**config.mk**
```make
export PLATFORM = ihp-sg13g2
export DESIGN_NAME = led_pattern_gen
export DESIGN_NICKNAME = d
export VERILOG_FILES = /design/src/rtl/ledblink_pkg.sv /design/src/rtl/led_prescaler.sv /design/src/rtl/led_pattern_gen.sv
export SDC_FILE = /design/constraint.sdc
export NUM_CORES = 1
export LEC_CHECK = 0
export BUFFER_PORTS_ARGS = -buffer_cell sg13g2_buf_2
export CORE_MARGIN = 35
export CORE_UTILIZATION = 30
export CTS_CLUSTER_SIZE = 6
export DETAILED_ROUTE_END_ITERATION = 16
export PLACE_DENSITY = 0.57
export REMOVE_ABC_BUFFERS = 1
export SETUP_SLACK_MARGIN = 0.1
export SLEW_MARGIN = 20
export SYNTH_ARGS = -nofsm -noshare
export SYNTH_HDL_FRONTEND = slang
export SYNTH_SLANG_ARGS = --single-unit
```
**constraint.sdc**
```tcl
create_clock -name clk -period 1.9 [get_ports clk]
set_clock_uncertainty 0.2 [all_clocks]
set_input_delay 0.19 -clock clk [delete_from_list [all_inputs] [get_ports clk]]
set_output_delay 0.19 -clock clk [all_outputs]
set_load 0.02 [all_outputs]
```
**src/rtl/ledblink_pkg.sv**
```systemverilog
// Shared definitions for the LED pattern generator family:
// channel mode encodings and default prescaler terminal counts.
package ledblink_pkg;

    localparam logic [1:0] MODE_OFF   = 2'b00;
    localparam logic [1:0] MODE_ON    = 2'b01;
    localparam logic [1:0] MODE_BLINK = 2'b10;
    localparam logic [1:0] MODE_CHASE = 2'b11;

    localparam int unsigned DEF_DIV0 = 100_000_000;
    localparam int unsigned DEF_DIV1 = 50_000_000;
    localparam int unsigned DEF_DIV2 = 25_000_000;
    localparam int unsigned DEF_DIV3 = 12_500_000;

endpackage

```
**src/rtl/led_prescaler.sv**
```systemverilog
// Shared prescaler: selectable terminal count, wrap strobe and
// registered tick pulse.
module led_prescaler
    import ledblink_pkg::*;
#(
    parameter int unsigned CNT_W = 27,
    parameter int unsigned DIV0  = DEF_DIV0,
    parameter int unsigned DIV1  = DEF_DIV1,
    parameter int unsigned DIV2  = DEF_DIV2,
    parameter int unsigned DIV3  = DEF_DIV3
) (
    input  logic             clk,
    input  logic             reset,
    input  logic             load,
    input  logic [1:0]       switch,
    output logic             tick,
    output logic             wrap,
    output logic [CNT_W-1:0] cnt_q
);

    localparam logic [CNT_W-1:0] TC0 = CNT_W'(DIV0 - 1);
    localparam logic [CNT_W-1:0] TC1 = CNT_W'(DIV1 - 1);
    localparam logic [CNT_W-1:0] TC2 = CNT_W'(DIV2 - 1);
    localparam logic [CNT_W-1:0] TC3 = CNT_W'(DIV3 - 1);

    logic [1:0]       rate_sel_q;
    logic [CNT_W-1:0] cnt_val_q;
    logic [CNT_W-1:0] cnt_d;
    logic [CNT_W-1:0] tc;
    logic             tick_q;
    logic             tick_d;

    always_comb begin
        tc = TC0;
        case (rate_sel_q)
            2'd1:    tc = TC1;
            2'd2:    tc = TC2;
            2'd3:    tc = TC3;
            default: tc = TC0;
        endcase
    end

    // A load on the terminal count suppresses the wrap entirely.
    assign wrap   = ~load & (cnt_val_q == tc);
    assign cnt_d  = wrap ? '0 : cnt_val_q + CNT_W'(1);
    assign tick_d = wrap;

    always_ff @(posedge clk) begin
        if (reset) begin
            rate_sel_q <= 2'b00;
            cnt_val_q  <= '0;
            tick_q     <= 1'b0;
        end else if (load) begin
            rate_sel_q <= switch;
            cnt_val_q  <= '0;
            tick_q     <= 1'b0;
        end else begin
            cnt_val_q  <= cnt_d;
            tick_q     <= tick_d;
        end
    end

    assign tick  = tick_q;
    assign cnt_q = cnt_val_q;

endmodule

```
**src/rtl/led_pattern_gen.sv**
```systemverilog
// Multi-channel LED pattern generator: per-channel off/on/blink/chase
// driven from a shared selectable-rate prescaler.
module led_pattern_gen
    import ledblink_pkg::*;
#(
    parameter int unsigned N_CH  = 4,
    parameter int unsigned CNT_W = 27,
    parameter int unsigned DIV0  = DEF_DIV0,
    parameter int unsigned DIV1  = DEF_DIV1,
    parameter int unsigned DIV2  = DEF_DIV2,
    parameter int unsigned DIV3  = DEF_DIV3
) (
    input  logic              clk,
    input  logic              reset,
    input  logic [1:0]        switch,
    input  logic [2*N_CH-1:0] mode,
    input  logic              load,
    output logic [N_CH-1:0]   led,
    output logic              tick,
    output logic [CNT_W-1:0]  cnt_q
);

    localparam int SW = (N_CH > 1) ? $clog2(N_CH) : 1;
    localparam logic [SW-1:0] STEP_LAST = SW'(N_CH - 1);

    logic              wrap;
    logic [2*N_CH-1:0] mode_r_q;
    logic              phase_q;
    logic              phase_d;
    logic [SW-1:0]     step_q;
    logic [SW-1:0]     step_d;
    logic [N_CH-1:0]   led_q;
    logic [N_CH-1:0]   led_d;

    led_prescaler #(
        .CNT_W (CNT_W),
        .DIV0  (DIV0),
        .DIV1  (DIV1),
        .DIV2  (DIV2),
        .DIV3  (DIV3)
    ) u_prescaler (
        .clk    (clk),
        .reset  (reset),
        .load   (load),
        .switch (switch),
        .tick   (tick),
        .wrap   (wrap),
        .cnt_q  (cnt_q)
    );

    assign phase_d = ~phase_q;
    assign step_d  = (step_q == STEP_LAST) ? '0 : step_q + SW'(1);

    always_comb begin
        led_d = '0;
        for (int i = 0; i < int'(N_CH); i++) begin
            case (mode_r_q[2*i +: 2])
                MODE_ON:    led_d[i] = 1'b1;
                MODE_BLINK: led_d[i] = phase_q;
                MODE_CHASE: led_d[i] = (step_q == SW'(i));
                default:    led_d[i] = 1'b0;
            endcase
        end
    end

    // led is computed from the registered state, so it trails phase/step by one edge.
    always_ff @(posedge clk) begin
        if (reset) begin
            mode_r_q <= '0;
            phase_q  <= 1'b0;
            step_q   <= '0;
            led_q    <= '0;
        end else begin
            led_q <= led_d;
            if (load) begin
                mode_r_q <= mode;
                phase_q  <= 1'b0;
                step_q   <= '0;
            end else if (wrap) begin
                phase_q <= phase_d;
                step_q  <= step_d;
            end
        end
    end

    assign led = led_q;

endmodule

```
==> results.py, run 1 <==
metrics = {
    "run_status": {
        "status": "completed",
    },
    "hold_path": {
        "hp-class": "reg -> reg",
        "hold-path-endpoint": "led[3]$_SDFF_PP0_",
        "hp-start": "mode_r_q[7]$_SDFFE_PP0P_",
        "whs_path_depth": 2,
    },
    "layout": {
        "fin_nets": 377,
        "area_delta_synth_final_pct": 22.6,
        "finalNonFillerCells": 365,
        "fin_area_sq_um": 5360,
        "antenna_cells": 0,
        "drive_gt1_share_pct": 22.2,
        "nFillCells": 936,
        "fin_util_pct": 38.0,
    },
    "placed_design": {
        "placed_area_sq_um": 4970,
        "post-place-cells": 338,
        "dpl.hpwl_um": 7080,
        "place_congestion": 0.501,
        "io_buffers": 44,
    },
    "sta": {
        "min_period_ns": 1.65,
        "finalHoldViolations": 0,
        "worst_pin_slew_ns": 0.289,
        "slew_viol_final": 0,
        "drv_fanout": 0,
        "relSlewSlack_pct": 88.5,
        "rsz0062_at_grt": "no",
        "fin_crit_sh_pct": 87.0,
        "max_freq_mhz": 605,
        "setup_viol": 0,
        "fin_tns_setup_ns": 0,
    },
    "setup_path": {
        "timing.rr.start": "u_prescaler.cnt_q[0]$_SDFF_PP0_",
        "r2r_setup_slack_ns": 0.25,
        "path_buf_inv": 2,
        "r2r_end": "u_prescaler.cnt_q[5]$_SDFF_PP0_",
        "slowest_stage": "dfrbpq_1",
        "cp_max_fo": 8,
        "crit_chain": "and4_1 -> and2_1 -> inv_4 -> nor4_2 -> a21o_1 -> buf_1 -> nor2_1",
        "cp-end-kind": "flip-flop",
        "path_delay_family": "simple AND/OR/NAND/NOR gates",
        "cp_slowest_stage_delay_ns": 0.25,
        "worstPathArrival_ns": 1.56,
        "cp.required_ns": 1.81,
        "worst_r2r_path_depth": 7,
        "startpoint_type": "flip-flop",
        "path_class": "reg -> reg",
    },
    "floorplan": {
        "fp.dieArea_sq_um": 36400,
        "die_x_um": 191,
        "coreArea_sq_um": 14100,
        "start_util_pct": 31.0,
        "die_y_um": 191,
        "ioPinCount": 45,
        "tap_cells": 0,
        "rows": 31,
    },
    "clock_tree": {
        "clockBufferDepth": 2,
        "cts_root_buf": "buf_4",
        "cts_tree": "done",
        "post-cts-setup-buffers": 0,
        "cts_buffers": 9,
        "cts.htree.levels": 3,
        "clock_sinks": 45,
        "clock_latency_ns": 0.22,
        "clk_pin_slew_ns": 0.05,
    },
    "global_routing": {
        "grt_overflow_total": 0,
        "grt_pass1_wl_um": 13700,
        "grt_max_degree": 9,
        "antenna_found_initial": 0,
        "track_usage_pct": 3.32,
        "grt_pass1_vias": 2045,
    },
    "drt": {
        "wl_metal2_um": 4540,
        "wl_per_cell_um": 24.0,
        "metal3WireLength_um": 4110,
        "drtAntennaViolNets": 0,
        "dr.pass1.iters": 4,
        "drt-initial-drc-count": 99,
        "viasPerCell": 5.07,
        "highest_layer": "Metal4",
        "wl_metal4_um": 114,
        "routed_wirelength_um": 8770,
        "vias": 1850,
        "route.detailed.drc": 0,
    },
    "synth": {
        "synth_flop_cell": "dfrbpq_1",
        "synthTopCellsByCount": "45 x dfrbpq_1, 18 x nor2_2, 17 x nand2_1",
        "yosys_warnings": 1,
        "yosys.area.top_type": "dfrbpq_1",
        "avgSynthCellArea_sq_um": 17.6,
        "synth_area_leaders": "dfrbpq_1 50%, xnor2_1 5.3%, nor2_2 4.5%",
        "synth_area_sq_um": 4370,
        "synth_cell_types": 33,
        "ys_ff_latch": 45,
        "yosysSeqAreaShare_pct": 50.4,
        "synthCells": 249,
        "synth.most_common_cell": "dfrbpq_1",
        "synth_top_area_share_pct": 50.4,
    },
    "power": {
        "intPower_mw": 1.52,
        "leakage_nw": 560,
        "max-vdd-ir-drop_uv": 5320,
        "p_sw_mw": 0.254,
        "power.share.switching_pct": 14.3,
        "seq_power_share_pct": 73.6,
        "pwr-share-comb_pct": 4.8,
        "p_per_area_nw_per_um2": 330,
        "clkPwrFrac_pct": 21.6,
    },
    "job": {
        "max-cap-violations": 0,
    },
}
-- tightest hold or removal path: stages (launching register included) --
cell and delay [ns]:
dfrbpq_1 0.19, a22oi_1 0.07, nor2_1 0.04
-- final cells by class --
type	count	area (sq um)	area share (%)
Timing Repair Buffer	69	720	13.4
Sequential cell	45	2200	41.1
Inverter	14	81.6	1.52
Tie cell	45	327	6.09
Clock inverter	3	16.3	0.304
Multi-Input combinational cell	180	1880	35.1
Clock buffer	9	131	2.44
-- what timing repair did --
item,CTS,global route
hold endpoints to repair,12,0
hold buffers,15,0
setup endpoints to repair,0,1
resized for setup,0,1
-- worst max path at each step --
stage | startpoint | endpoint | slack [ns] | cells past startpoint
floorplan | u_prescaler.cnt_q[0]$_SDFF_PP0_ | u_prescaler.cnt_q[1]$_SDFF_PP0_ | 0.09 | 6
global route | u_prescaler.cnt_q[0]$_SDFF_PP0_ | u_prescaler.cnt_q[7]$_SDFF_PP0_ | 0.12 | 7
global placement | u_prescaler.cnt_q[0]$_SDFF_PP0_ | u_prescaler.cnt_q[9]$_SDFF_PP0_ | 0.29 | 7
detailed placement | u_prescaler.cnt_q[0]$_SDFF_PP0_ | u_prescaler.cnt_q[9]$_SDFF_PP0_ | 0.22 | 7
CTS | u_prescaler.cnt_q[0]$_SDFF_PP0_ | u_prescaler.cnt_q[9]$_SDFF_PP0_ | 0.20 | 7
finish | u_prescaler.cnt_q[0]$_SDFF_PP0_ | u_prescaler.cnt_q[5]$_SDFF_PP0_ | 0.25 | 7
-- logic make-up after synthesis --
family                 Yosys count  share of synthesized area (%)
AO/OA/AOI/OAI                   33                           7.30
XOR/XNOR                        26                           8.63
other                            1                          0.166
AND/OR/NAND/NOR                121                           27.1
buffers and inverters           23                           6.39
flip-flops                      45                           50.4
-- flip-flops by register name, summed over array words and instances (netlist names) --
register / count
led: 4
u_prescaler.tick: 1
u_prescaler.cnt_q: 27
step_q: 2
u_prescaler.rate_sel_q: 2
phase_q: 1
mode_r_q: 8
-- through the flow --
step / power (mW) / hold WS [ns] / worst slack (ns)
2_1_floorplan: 1.36 / 0.0427 / 0.0935
3_3_place_gp: 1.39 / 0.103 / 0.288
3_5_place_dp: 1.39 / 0.109 / 0.221
4_1_cts: 1.79 / 0.121 / 0.204
5_1_grt: 1.84 / 0.137 / 0.116
6_report: 1.77 / 0.120 / 0.247
-- power groups by stage --
stage                     Sequential [mW]  Combinational [mW]  Clock (mW)
after floorplan                      1.32              0.0357           0
after global placement               1.32              0.0659           0
after detailed placement             1.32              0.0664           0
after CTS                            1.30              0.0854       0.403
after global routing                 1.30              0.0955       0.446
final                                1.30              0.0852       0.382
-- routing by layer --
| layer | vias to the layer above | global-route usage (%) |
|---|---|---|
| Metal5 | - | 0 |
| Metal2 | 777 | 7.61 |
| Metal3 | 21 | 5.84 |
| Metal4 | 0 | 0 |
| Metal1 | 1052 | - |
-- placed cells by master (no fill, tap or decap), types with 2 or more instances in the layout --
cell and count:
nor2_2 18, nand2_1 17, nor4_2 4, a21oi_1 15, buf_4 9, dfrbpq_1 45
xnor2_1 16, dlygate4sd3_1 15, nor4_1 2, o21ai_1 10, and2_1 7, nor2b_2 3
a22oi_1 6, buf_2 46, tiehi 45, nor2_1 16, nor2b_1 6, nand3b_1 3
inv_1 16, nand4_1 6, buf_1 8, and4_1 3, nand2b_1 15, nand3_1 9
nor3_1 8, xor2_1 10
No activity file was read; power rests on OpenSTA's default activity.
==> run 2, diff against run 1 <==
--- a/config.mk
+++ b/config.mk
@@ -5,12 +5,13 @@
 export SDC_FILE = /design/constraint.sdc
 export NUM_CORES = 1
 export LEC_CHECK = 0
+export ABC_AREA = 1
 export BUFFER_PORTS_ARGS = -buffer_cell sg13g2_buf_2
 export CORE_MARGIN = 35
 export CORE_UTILIZATION = 30
 export CTS_CLUSTER_SIZE = 6
 export DETAILED_ROUTE_END_ITERATION = 16
-export PLACE_DENSITY = 0.57
+export PLACE_DENSITY = 0.58
 export REMOVE_ABC_BUFFERS = 1
 export SETUP_SLACK_MARGIN = 0.1
 export SLEW_MARGIN = 20
==> results.py, run 2 <==
metrics = {
    "run_status": {
        "status": "completed",
    },
    "sta": {
        "slew_viol_final": 0,
        "worst_pin_slew_ns": 0.172,
        "max_freq_mhz": 540,
        "drv_fanout": 0,
        "finalHoldViolations": 0,
        "fin_crit_sh_pct": 97.5,
        "fin_tns_setup_ns": 0,
        "min_period_ns": 1.85,
        "relSlewSlack_pct": 93.1,
        "rsz0062_at_grt": "yes",
        "finalHoldWorstSlack_ns": 0.0547,
        "setup_viol": 0,
    },
    "global_routing": {
        "track_usage_pct": 3.34,
        "antenna_found_initial": 0,
        "grt_pass1_vias": 1995,
        "grt_max_degree": 9,
        "grt_pass1_wl_um": 12600,
        "grt_overflow_total": 0,
    },
    "layout": {
        "drive_gt1_share_pct": 23.7,
        "nFillCells": 805,
        "antenna_cells": 0,
        "register_area_sq_um": 2210,
        "fin_nets": 425,
        "area_delta_synth_final_pct": 38.6,
        "final_cell_mix": "49 x buf_2, 45 x tiehi, 42 x inv_1, 42 x dfrbpq_1, 39 x buf_1",
        "final_common_cell": "buf_2",
        "largest_reg_flops": 27,
        "multiInputGateArea_sq_um": 1570,
    },
    "synth": {
        "ys_ff_latch": 45,
        "synthTopCellsByCount": "45 x dfrbpq_1, 43 x inv_1, 38 x nor2_1",
        "synth_top_area_share_pct": 55.9,
        "synth_area_leaders": "dfrbpq_1 56%, nor2_1 7.0%, nor3_1 6.9%",
        "synth_cell_types": 21,
        "yosys_warnings": 1,
        "synth_compound_area_share_pct": 10.1,
        "synth-xor-area-share_pct": 0.368,
        "synth_comb_area_leader": "simple AND/OR/NAND/NOR gates",
        "yosysSeqAreaShare_pct": 55.9,
        "synthSimpleGateAreaFrac_pct": 26.4,
        "avgSynthCellArea_sq_um": 15.1,
        "synth.area.mux_share_pct": 0,
        "yosys.area.top_type": "dfrbpq_1",
        "synth_flop_cell": "dfrbpq_1",
        "synth_area_sq_um": 3940,
        "synth.most_common_cell": "dfrbpq_1",
        "synthCells": 261,
    },
    "power": {
        "leakage_nw": 458,
        "max-vdd-ir-drop_uv": 3400,
        "p_per_area_nw_per_um2": 328,
    },
    "clock_tree": {
        "cts_root_buf": "buf_4",
        "clk_pin_slew_ns": 0.05,
        "clock_sinks": 45,
        "cts.htree.levels": 3,
        "cts_buffers": 9,
        "clock_latency_ns": 0.23,
        "clockBufferDepth": 2,
        "cts_tree": "done",
    },
    "hold_path": {
        "whs_path_depth": 3,
        "hp-start": "load",
        "hold-path-endpoint": "u_prescaler.tick$_SDFF_PP0_",
        "hp-class": "in -> reg",
    },
    "floorplan": {
        "tap_cells": 0,
        "coreArea_sq_um": 12500,
        "die_y_um": 185,
        "fp.dieArea_sq_um": 34100,
        "rows": 29,
        "ioPinCount": 45,
        "start_util_pct": 31.5,
        "die_x_um": 185,
    },
    "placed_design": {
        "io_buffers": 44,
        "dpl.hpwl_um": 6660,
        "place_congestion": 0.488,
    },
    "setup_path": {
        "startpoint_type": "flip-flop",
        "path_class": "reg -> reg",
        "worst_r2r_path_depth": 20,
        "slowest_stage": "dfrbpq_2",
        "cp_max_fo": 3,
        "cp_slowest_stage_delay_ns": 0.21,
        "cp-end-kind": "flip-flop",
        "cp.required_ns": 1.80,
        "crit_chain": "nand2_2 -> buf_1 -> buf_1 -> buf_1 -> buf_1 -> buf_1 -> buf_1 -> buf_1 -> buf_1 -> buf_1 -> buf_1 -> buf_1 -> buf_1 -> buf_1 -> buf_1 -> buf_1 -> buf_1 -> nor2_2 -> nor2_1 -> nor3_1",
        "timing.rr.start": "u_prescaler.cnt_q[1]$_SDFF_PP0_",
        "worstPathArrival_ns": 1.75,
        "path_common_cell": "buf_1",
        "r2r_end": "u_prescaler.cnt_q[3]$_SDFF_PP0_",
        "r2r_setup_slack_ns": 0.05,
    },
    "drt": {
        "dr.pass1.iters": 4,
        "drtAntennaViolNets": 0,
        "route.detailed.drc": 0,
        "vias": 2065,
        "routed_wirelength_um": 8970,
        "wl_metal4_um": 220,
        "viasPerCell": 5.00,
        "drt-initial-drc-count": 56,
        "metal3WireLength_um": 3670,
        "wl_per_cell_um": 21.7,
        "wl_metal2_um": 5070,
    },
    "job": {
        "max-cap-violations": 0,
    },
}
run 2: worst max-delay path by stage:
stage	slack, ns	end	from
2_1_floorplan	-0.003	u_prescaler.cnt_q[26]$_SDFF_PP0_	u_prescaler.cnt_q[0]$_SDFF_PP0_
3_3_place_gp	0.11	u_prescaler.cnt_q[22]$_SDFF_PP0_	u_prescaler.cnt_q[0]$_SDFF_PP0_
6_report	0.05	u_prescaler.cnt_q[3]$_SDFF_PP0_	u_prescaler.cnt_q[1]$_SDFF_PP0_
5_1_grt	-0.1	u_prescaler.cnt_q[3]$_SDFF_PP0_	u_prescaler.cnt_q[1]$_SDFF_PP0_
4_1_cts	0.11	u_prescaler.cnt_q[26]$_SDFF_PP0_	u_prescaler.cnt_q[1]$_SDFF_PP0_
3_5_place_dp	0.06	u_prescaler.cnt_q[21]$_SDFF_PP0_	u_prescaler.cnt_q[0]$_SDFF_PP0_
run 2: through the flow:
step | power [mW] | instances | setup slack (ns) | cell area (sq um) | util, %
after global routing | 1.85 | 413 | -0.0992 | 5460 | 43.6
after CTS | 1.80 | 386 | 0.105 | 5130 | 41.0
after floorplan | 1.36 | 299 | -0.00267 | 4220 | -
after global placement | 1.39 | 357 | 0.115 | 4730 | 37.8
after detailed placement | 1.39 | 357 | 0.0560 | 4730 | 37.8
final | 1.79 | 413 | 0.0473 | 5460 | 43.6
run 2: kinds of logic after synthesis:
group           after synthesis
buf+inv                      49
xor+xnor                      1
other cells                   1
flops                        45
simple gates                122
compound gates               43
run 2: power breakdown:
group / internal (mW) / switching, mW
combinational: 0.0405 / 0.0498
sequential: 1.30 / 0.00921
clock: 0.179 / 0.215
total: 1.52 / 0.274
run 2: what timing repair did:
item,CTS,global route
hold endpoints to repair,14,0
gates cloned,0,0
setup buffers,4,27
endpoints found under the setup margin,3,12
gates resized for setup,3,33
pin swaps,2,12
hold buffers,13,0
run 2: per-layer routing:
layer / global-route usage, % / up-vias / part of all wire (%)
Metal1: - / 1142 / -
Metal2: 8.48 / 883 / 57
Metal3: 5.21 / 38 / 41
Metal4: 0 / 2 / 2.5
Metal5: 0 / - / 0.022
run 2: final cells by class:
class | instances | area share (%)
inverters | 43 | 4.48
repair buffers | 102 | 17.6
flip-flops and latches | 45 | 40.5
clock inverters | 3 | 0.299
clock buffers | 9 | 2.39
tie cells | 45 | 5.98
multi-input cells | 166 | 28.8
run 2: worst max-delay path, delay by kind of cell, from the launching register on:
family	cells	cell delay [ns]
and+or+nand+nor	4	0.26
DFF	1	0.21
buffers and inverters	16	1.05
==> run 3, diff against run 2 <==
--- a/config.mk
+++ b/config.mk
@@ -7,6 +7,7 @@
 export LEC_CHECK = 0
 export ABC_AREA = 1
 export BUFFER_PORTS_ARGS = -buffer_cell sg13g2_buf_2
+export CORE_ASPECT_RATIO = 0.5
 export CORE_MARGIN = 35
 export CORE_UTILIZATION = 30
 export CTS_CLUSTER_SIZE = 6
==> results.py, run 3 (same netlist as run 2, synthesis figures left out) <==
metrics = {
    "sta": {
        "setup_viol": 0,
        "slew_viol_final": 0,
        "relSlewSlack_pct": 92.5,
        "fin_crit_sh_pct": 93.0,
        "worst_pin_slew_ns": 0.187,
        "finalHoldViolations": 0,
        "fin_tns_setup_ns": 0,
        "min_period_ns": 1.77,
        "max_freq_mhz": 566,
        "setup_ws_ns": 0.134,
        "rsz0062_at_grt": "yes",
        "drv_fanout": 0,
    },
    "power": {
        "finalPower_mw": 1.99,
        "p_per_area_nw_per_um2": 378,
        "intPower_mw": 1.69,
        "seq_power_share_pct": 66.0,
        "clkPwrFrac_pct": 29.9,
        "p_sw_mw": 0.298,
        "power.share.switching_pct": 15.0,
        "max-vdd-ir-drop_uv": 3030,
        "leakage_nw": 456,
        "pwr-share-comb_pct": 4.1,
    },
    "clock_tree": {
        "clk_pin_slew_ns": 0.03,
        "clockBufferDepth": 2,
        "cts_root_buf": "buf_8",
        "clock_latency_ns": 0.18,
        "cts.htree.levels": 3,
        "cts_buffers": 9,
        "clock_sinks": 45,
        "cts_tree": "done",
    },
    "floorplan": {
        "die_x_um": 232,
        "tap_cells": 0,
        "coreArea_sq_um": 12200,
        "die_y_um": 151,
        "fp.dieArea_sq_um": 35100,
        "rows": 20,
        "start_util_pct": 32.2,
        "ioPinCount": 45,
    },
    "global_routing": {
        "track_usage_pct": 3.18,
        "grt_pass1_wl_um": 12600,
        "antenna_found_initial": 0,
        "grt_pass1_vias": 2024,
        "grt_max_degree": 9,
        "grt_overflow_total": 0,
    },
    "layout": {
        "antenna_cells": 0,
        "fin_nets": 399,
        "largest_reg_flops": 27,
        "area_delta_synth_final_pct": 33.5,
        "final_cell_mix": "48 x buf_2, 45 x tiehi, 43 x dfrbpq_1",
        "drive_gt1_share_pct": 22.5,
        "final_common_cell": "buf_2",
        "finalNonFillerCells": 387,
    },
    "setup_path": {
        "slowest_stage": "dfrbpq_2",
        "path_buf_inv": 3,
        "path_class": "reg -> reg",
        "startpoint_type": "flip-flop",
        "cp.required_ns": 1.75,
        "cp_max_fo": 4,
        "path_common_cell": "nor3_2",
        "r2r_setup_slack_ns": 0.13,
        "cp-end-kind": "flip-flop",
        "cp_slowest_stage_delay_ns": 0.20,
        "crit_chain": "nand2_2 -> nor3_2 -> nand4_1 -> buf_2 -> nor3_2 -> nand4_1 -> nor3_2 -> nand3_1 -> buf_2 -> nor2b_2 -> nand2_2 -> inv_2 -> nor3_2",
        "path_delay_family": "simple AND/OR/NAND/NOR gates",
        "worstPathArrival_ns": 1.62,
    },
    "job": {
        "max-cap-violations": 0,
    },
    "drt": {
        "dr.pass1.iters": 4,
        "viasPerCell": 5.09,
        "vias": 1971,
        "routed_wirelength_um": 8420,
        "drt-initial-drc-count": 92,
        "drtAntennaViolNets": 0,
        "wl_per_cell_um": 21.7,
        "route.detailed.drc": 0,
    },
    "run_status": {
        "status": "completed",
    },
    "placed_design": {
        "dpl.hpwl_um": 6810,
        "post-place-cells": 358,
        "place_congestion": 0.489,
        "pre_cts_slack_ns": 0.0608,
        "io_buffers": 44,
    },
    "hold_path": {
        "hp-class": "in -> reg",
    },
}
[run 3: power groups by stage]
stage / clock [mW] / sequential (mW) / combinational (mW)
after floorplan: 0 / 1.33 / 0.0341
after global placement: 0 / 1.32 / 0.0664
after detailed placement: 0 / 1.32 / 0.0673
after CTS: 0.614 / 1.31 / 0.0789
after global routing: 0.642 / 1.31 / 0.0917
final: 0.596 / 1.31 / 0.0808
[run 3: per-stage QoR]
| stage | cell area, sq um | hold slack (ns) | util, % |
|---|---|---|---|
| finish | 5260 | 0.00788 | 43.0 |
| CTS | 5110 | 0.000566 | 41.8 |
| global route | 5260 | 0.00750 | 43.0 |
| detailed placement | 4730 | 0.0948 | 38.6 |
| global placement | 4730 | 0.0814 | 38.6 |
| floorplan | 4220 | 0.0487 | - |
[run 3: worst paths after layout]
kind	from	to	depth (start not counted)
setup reg to reg	u_prescaler.cnt_q[0]$_SDFF_PP0_	u_prescaler.cnt_q[21]$_SDFF_PP0_	13
setup / recovery	u_prescaler.cnt_q[0]$_SDFF_PP0_	u_prescaler.cnt_q[21]$_SDFF_PP0_	13
hold reg to reg	u_prescaler.cnt_q[0]$_SDFF_PP0_	u_prescaler.cnt_q[0]$_SDFF_PP0_	1
hold / removal	load	mode_r_q[7]$_SDFFE_PP0P_	2
[run 3: timing repair]
action | CTS | global route
endpoints found under the hold margin | 12 | 0
pin swaps | 0 | 5
setup buffers | 1 | 7
resized for setup | 0 | 26
hold buffers | 9 | 0
endpoints found under the setup margin | 5 | 21
[run 3: metal layers]
layer   wire length [um]  track usage [%]
Metal5                 0                0
Metal4                80                0
Metal3              3350             4.82
Metal2              4980             8.33
[run 3: final cells by class]
class / count / area, sq um
repair buffers: 76 / 728
tie cells: 45 / 327
fillers: 777 / 6970
flip-flops and latches: 45 / 2210
inverters: 43 / 247
multi-input cells: 166 / 1520
clock inverters: 3 / 16.3
clock buffers: 9 / 212
